`config.mk`:
```
export PLATFORM = ihp-sg13g2
export DESIGN_NAME = inc_jno_core
export DESIGN_NICKNAME = d
export VERILOG_FILES = /design/src/rtl/inc_jno_core.sv
export SDC_FILE = /design/constraint.sdc
export NUM_CORES = 1
export LEC_CHECK = 0
export ABC_CLOCK_PERIOD_IN_PS = 1450
export CORE_AREA = 18 18 81 84
export DETAILED_ROUTE_END_ITERATION = 6
export DIE_AREA = 0 0 99 102
export DONT_BUFFER_PORTS = 1
export GPL_ROUTABILITY_DRIVEN = 0
export GPL_TIMING_DRIVEN = 0
export PLACE_DENSITY = 0.34
export SLEW_MARGIN = 30
export SYNTH_ARGS = -nofsm -noshare
export SYNTH_HDL_FRONTEND = slang
export SYNTH_SLANG_ARGS = --single-unit
```
`constraint.sdc`:
```
create_clock -name clock -period 1.45 [get_ports clock]
set_input_delay 0.0725 -clock clock [delete_from_list [all_inputs] [get_ports clock]]
set_output_delay 0.0725 -clock clock [all_outputs]
set_load 0.01 [all_outputs]
```
`src/rtl/inc_jno_core.sv`:
```
// inc_jno_core: minimal 2-bit accumulator machine.
// A 2-bit PC indexes a 4-entry ROM; INC bumps the accumulator through a
// ripple-carry incrementer whose carry-out sets a sticky overflow flag,
// JNO jumps while no overflow has occurred, HLT freezes the machine.
module inc_jno_core #(
  parameter logic [7:0] PROGRAM    = 8'b10_11_01_00,
  parameter logic [1:0] JNO_TARGET = 2'd0
) (
  input  logic       clock,
  input  logic       reset,
  input  logic       run,
  output logic [1:0] pc,
  output logic [1:0] instr,
  output logic [1:0] acc,
  output logic       status,
  output logic       halted
);

  typedef enum logic [1:0] {
    OpInc = 2'b00,
    OpJno = 2'b01,
    OpHlt = 2'b10,
    OpNop = 2'b11
  } op_e;

  op_e        op;
  logic [1:0] pc_inc;
  logic [1:0] sum;
  logic       carry0;
  logic       carry;

  // ROM read is purely combinational so instr follows pc with no latency
  assign instr  = PROGRAM[{pc, 1'b0} +: 2];
  assign op     = op_e'(instr);
  assign halted = (op == OpHlt);
  assign pc_inc = pc + 2'd1;

  // Ripple-carry add of constant 2'b01 with carry-in 0
  assign sum[0] = acc[0] ^ 1'b1;
  assign carry0 = acc[0];
  assign sum[1] = acc[1] ^ carry0;
  assign carry  = acc[1] & carry0;

  // Architectural state: one instruction retires per enabled edge
  always_ff @(posedge clock or posedge reset) begin
    if (reset) begin
      pc     <= 2'd0;
      acc    <= 2'd0;
      status <= 1'b0;
    end else if (run) begin
      unique case (op)
        OpInc: begin
          acc    <= sum;
          status <= status | carry;
          pc     <= pc_inc;
        end
        OpJno: pc <= status ? pc_inc : JNO_TARGET;
        OpNop: pc <= pc_inc;
        OpHlt: pc <= pc;
      endcase
    end
  end

endmodule

```
# Word level (Yosys, flattened, before mapping)
# Index checks and enable logic that the tools add are counted.
# word_totals
ff_bits,5
input_bits,3
out_inout_bits,8
wordCells,19
# op_classes
add_sub_neg,1
eq_ne,3
shift,1
n_mux,2
bitwise,5
reduce_logical,4
# ops
op,n
indexed part select 8 x 4 -> 2 bit (first input constant),1
== test 2 bit (second input constant),2
one-hot mux 2 bit (2 select lines),1
AND reduction 2 bit,2
adder 2 x 1 -> 2 bit (second input constant),1
== test 2 x 1 -> 1 bit (second input constant),1
logical NOT 2 bit,1
two-way mux 2 bit,1
NOT 1 bit,2
OR reduction 2 bit,1
bitwise AND 1 bit,1
bitwise OR 1 bit,1
XOR 1 bit,1

# Depth between registers and ports, before layout
# depth
word_depth,4
mapped_depth,3

# Least setup slack after synthesis
# Ideal clock, no wire load.
# synth_timing
path_kind,register to register
start,reg pc[1]
end,reg acc[1]
setup_time_ns,0.124
arrival_ns,0.526
required_ns,1.326
path_slack_ns,0.800
path_stages_with_launch,4
path_buffers,0
period_less_slack_ns,0.650
path_cell_list,dfrbpq_1 > nand2b_2 > nor3_2 > xor2_1
# synth_between
elab_chain_len,3
# synth_lines
element,line,source
from (decl),12,"output logic [1:0] pc,"
from (signal assigned),55,pc <= pc_inc;
from (signal assigned),57,OpJno: pc <= status ? pc_inc : JNO_TARGET;
from (signal assigned),58,OpNop: pc <= pc_inc;
indexed part select 8 x 4 -> 2 bit,33,"assign instr = PROGRAM[{pc, 1'b0} +: 2];"
logical NOT 2 bit,51,unique case (op)
AND reduction 2 bit (no source line),-,
to (signal assigned),53,acc <= sum;
to (decl),14,"output logic [1:0] acc,"
# Every way passes these cells.
# A chain may end at the register's enable or synchronous reset.

# Final worst setup path
# Same ends and word-level chain as after synthesis.

==> results.md <==
* Status: finished clean
* Final period utilization at 0.505
* Initial Util at 0.104
* Clock skew at 4.67 ps
* Worst-Margin Slew at 202 ps
* Worst Path Arrival at between 700 and 800 ps
* CTS tree: built
* Total core area at 4010 um2
* Power Dens Cells at 850 nW/um2
* Crit Path Max Fanout at 6
* CTS H-tree depth at 1
* Nets at 28
* Synth Net Count at 23
* Area of the multi-input gates at 154 um2
* GRT Total Usage at 0.0115
* First-pass GRT wire length at 1.04 mm
* Crit path buffers/inverters at 0
* Final setup violation count at 0
* Clock sinks at 5
* Synth Instances at 20
* Fin Setup TNS at 0 ps
* Post-route ant nets at 0
* Count of hold-fix buffers inserted at cts at 0
* RSZ-0062 raised after global routing: false
* # DRC at 0
* Die width at 99 um
* Simple-Gate Fraction of Synth Area at 0.187
* Total Power at approximately 0.38 mW
* Mean Syn Cell Area at 20.9 um2
* Final min period at 732 ps
* IO Port Bufs at 0
* CP Class: reg -> reg
* Clk Latency, worst-skew pair at 140 ps
* Row cnt at 17
* Worst Reg-to-Reg Cells at 3
* Pre-CTS setup slack at slightly above 700 ps
* Slowest CP cell: dfrbpq_1
* YS warnings at 1
* Synthesized area at 417 um2
* Vias in the first global route at 151
* ANT cells at 0
* CP required at 1470 ps
* Clock buffer depth at 2
* CP top delay family: simple AND/OR/NAND/NOR gates
* Max-Slew Margin vs Limit at 0.919
* Critical path endpoint category: flip-flop
* Drt total wl at 741 um
* Die height at 102 um
* Share of the synthesized area in the top cell type at 0.587
* I/O Pins at 11
* Slew Limit Fails at 0
* Post-cts sizing count at 0
* Overflow after GRT at 0
* Total CTS buffers at 3
* CTS Root Cell: buf_2
* Area grow syn2layout at 7.83%
* Die ar. at 10100 um2
* Largest family of logic cells by synthesized area: simple AND/OR/NAND/NOR gates
* Final WS setup at 718 ps
* Post-CTS Setup Bufs at 0
* Worst path cell trace: nand2b_2 > nor3_2 > xor2_1
* Via density at between 5 and 6
* Crit start category: flip-flop
* # Taps at 0
* WP depth at 3
* Vias at 130
* Netlist cell types at 13
* WL per Instance at 30.9 um
* Post-synthesis compound-gate area fraction at 0.0304
* Hold depth at 2
* Max incr delay on CP at 240 ps
* Max-fanout violation count at 0
* Iter 0 DRT Violations at 4
* Leak at about 220 nW
* Hold crit path type: in -> reg
* Layout fillers at 304
* Mux contribution to synthesized area at 0.0478
* # Max-Cap Violations at 0
* IR drop worst, VDD at 3.65 mV
* Flops & latches, synth at 5
* Pre-antenna DRT Iters at 2
* Largest area contributor in the netlist: dfrbpq_1
* Sequential standard cell area at 245 um2
* Top cells by area, synth: dfrbpq_1, xor2_1, mux2_2
* Post-DP HPWL at 624 um
* Hold Violations, Final at 0
* Clock transition at path regs at 40 ps
* Pin count of the biggest net entering global routing at 8
* Fraction of layout cells with a size suffix above 1 at 0.292
* Fmax achieved at 1370 MHz
* Post-synthesis sequential area ratio at 0.587
* Initial antenna violation count at 0
* XOR/XNOR Fraction of Synth Area at 0.104
-- sequential cells by signal, indices dropped and copies added, names as in the netlist --
register and flops:
status 1, pc 2, acc 2
-- path summary, 6_finish.rpt --
check,start,end,slack [ps]
setup / recovery,pc[1],acc[1],720
hold / removal,run,pc[1],60
setup reg to reg,pc[1],acc[1],720
hold reg to reg,acc[1],acc[1],330
max in group asynchronous,reset,pc[1],1260
min in group asynchronous,reset,acc[1],170
-- Yosys cell counts --
cell	number
buf_1	1
inv_1	2
a21o_1	1
nand2b_2	1
xor2_1	2
and2_1	2
nor2_2	1
nand3_1	1
nor3_2	1
dfrbpq_1	5
mux2_2	1
nand2b_1	1
xnor2_1	1
-- power by group --
| part | internal, mW | switching (mW) |
|---|---|---|
| combinational | 0.0203 | 0.0145 |
| clock | 0.0426 | 0.0339 |
| sequential | 0.235 | 0.0361 |
-- worst reg2reg max path: cells and delay by family (launching register included) --
family	cells	stage delay, ps
flops	1	240
xor+xnor	1	120
simple gates	2	260
-- through the flow --
| stage | area (um2) | std cells | util | hold WS [ps] |
|---|---|---|---|---|
| 4_1_cts | 450 | 24 | 0.112 | 60.0 |
| 6_report | 450 | 24 | 0.112 | 64.4 |
| 3_3_place_gp | 417 | 20 | 0.104 | 192 |
| 5_1_grt | 450 | 24 | 0.112 | 57.1 |
| 2_1_floorplan | 417 | 20 | - | 185 |
| 3_5_place_dp | 417 | 20 | 0.104 | 197 |
-- logic make-up (layout without fill, tap and decap cells) --
logic type,count (synthesis),in the layout
compound gates,1,1
xor+xnor,3,3
buf+inv,3,7
flops,5,5
mux,1,1
simple gates,7,7
-- layout by cell type (no fill, tap or decap) --
cell type and count:
and2_1 2, buf_1 1, nand2b_2 1, dfrbpq_1 5
nor2_2 1, nand3_1 1, nor3_2 1, nand2b_1 1
buf_2 3, xnor2_1 1, a21o_1 1, mux2_2 1
inv_1 3, xor2_1 2
-- final cells by class --
cell class | count | area share
Clock buffer | 3 | 0.0605
Clock inverter | 1 | 0.0121
Inverter | 2 | 0.0242
Sequential cell | 5 | 0.544
Buffer | 1 | 0.0161
Multi-Input combinational cell | 12 | 0.343
-- routing by layer --
| metal | wire length (um) | share of wire | track usage | vias up |
|---|---|---|---|---|
| Metal1 | - | - | - | 74 |
| Metal2 | 207 | 0.28 | 0.0132 | 56 |
| Metal3 | 533 | 0.72 | 0.0305 | 0 |
| Metal4 | 0 | 0 | 0 | 0 |
| Metal5 | 0 | 0 | 0 | - |
No activity file was read; power rests on OpenSTA's default activity.
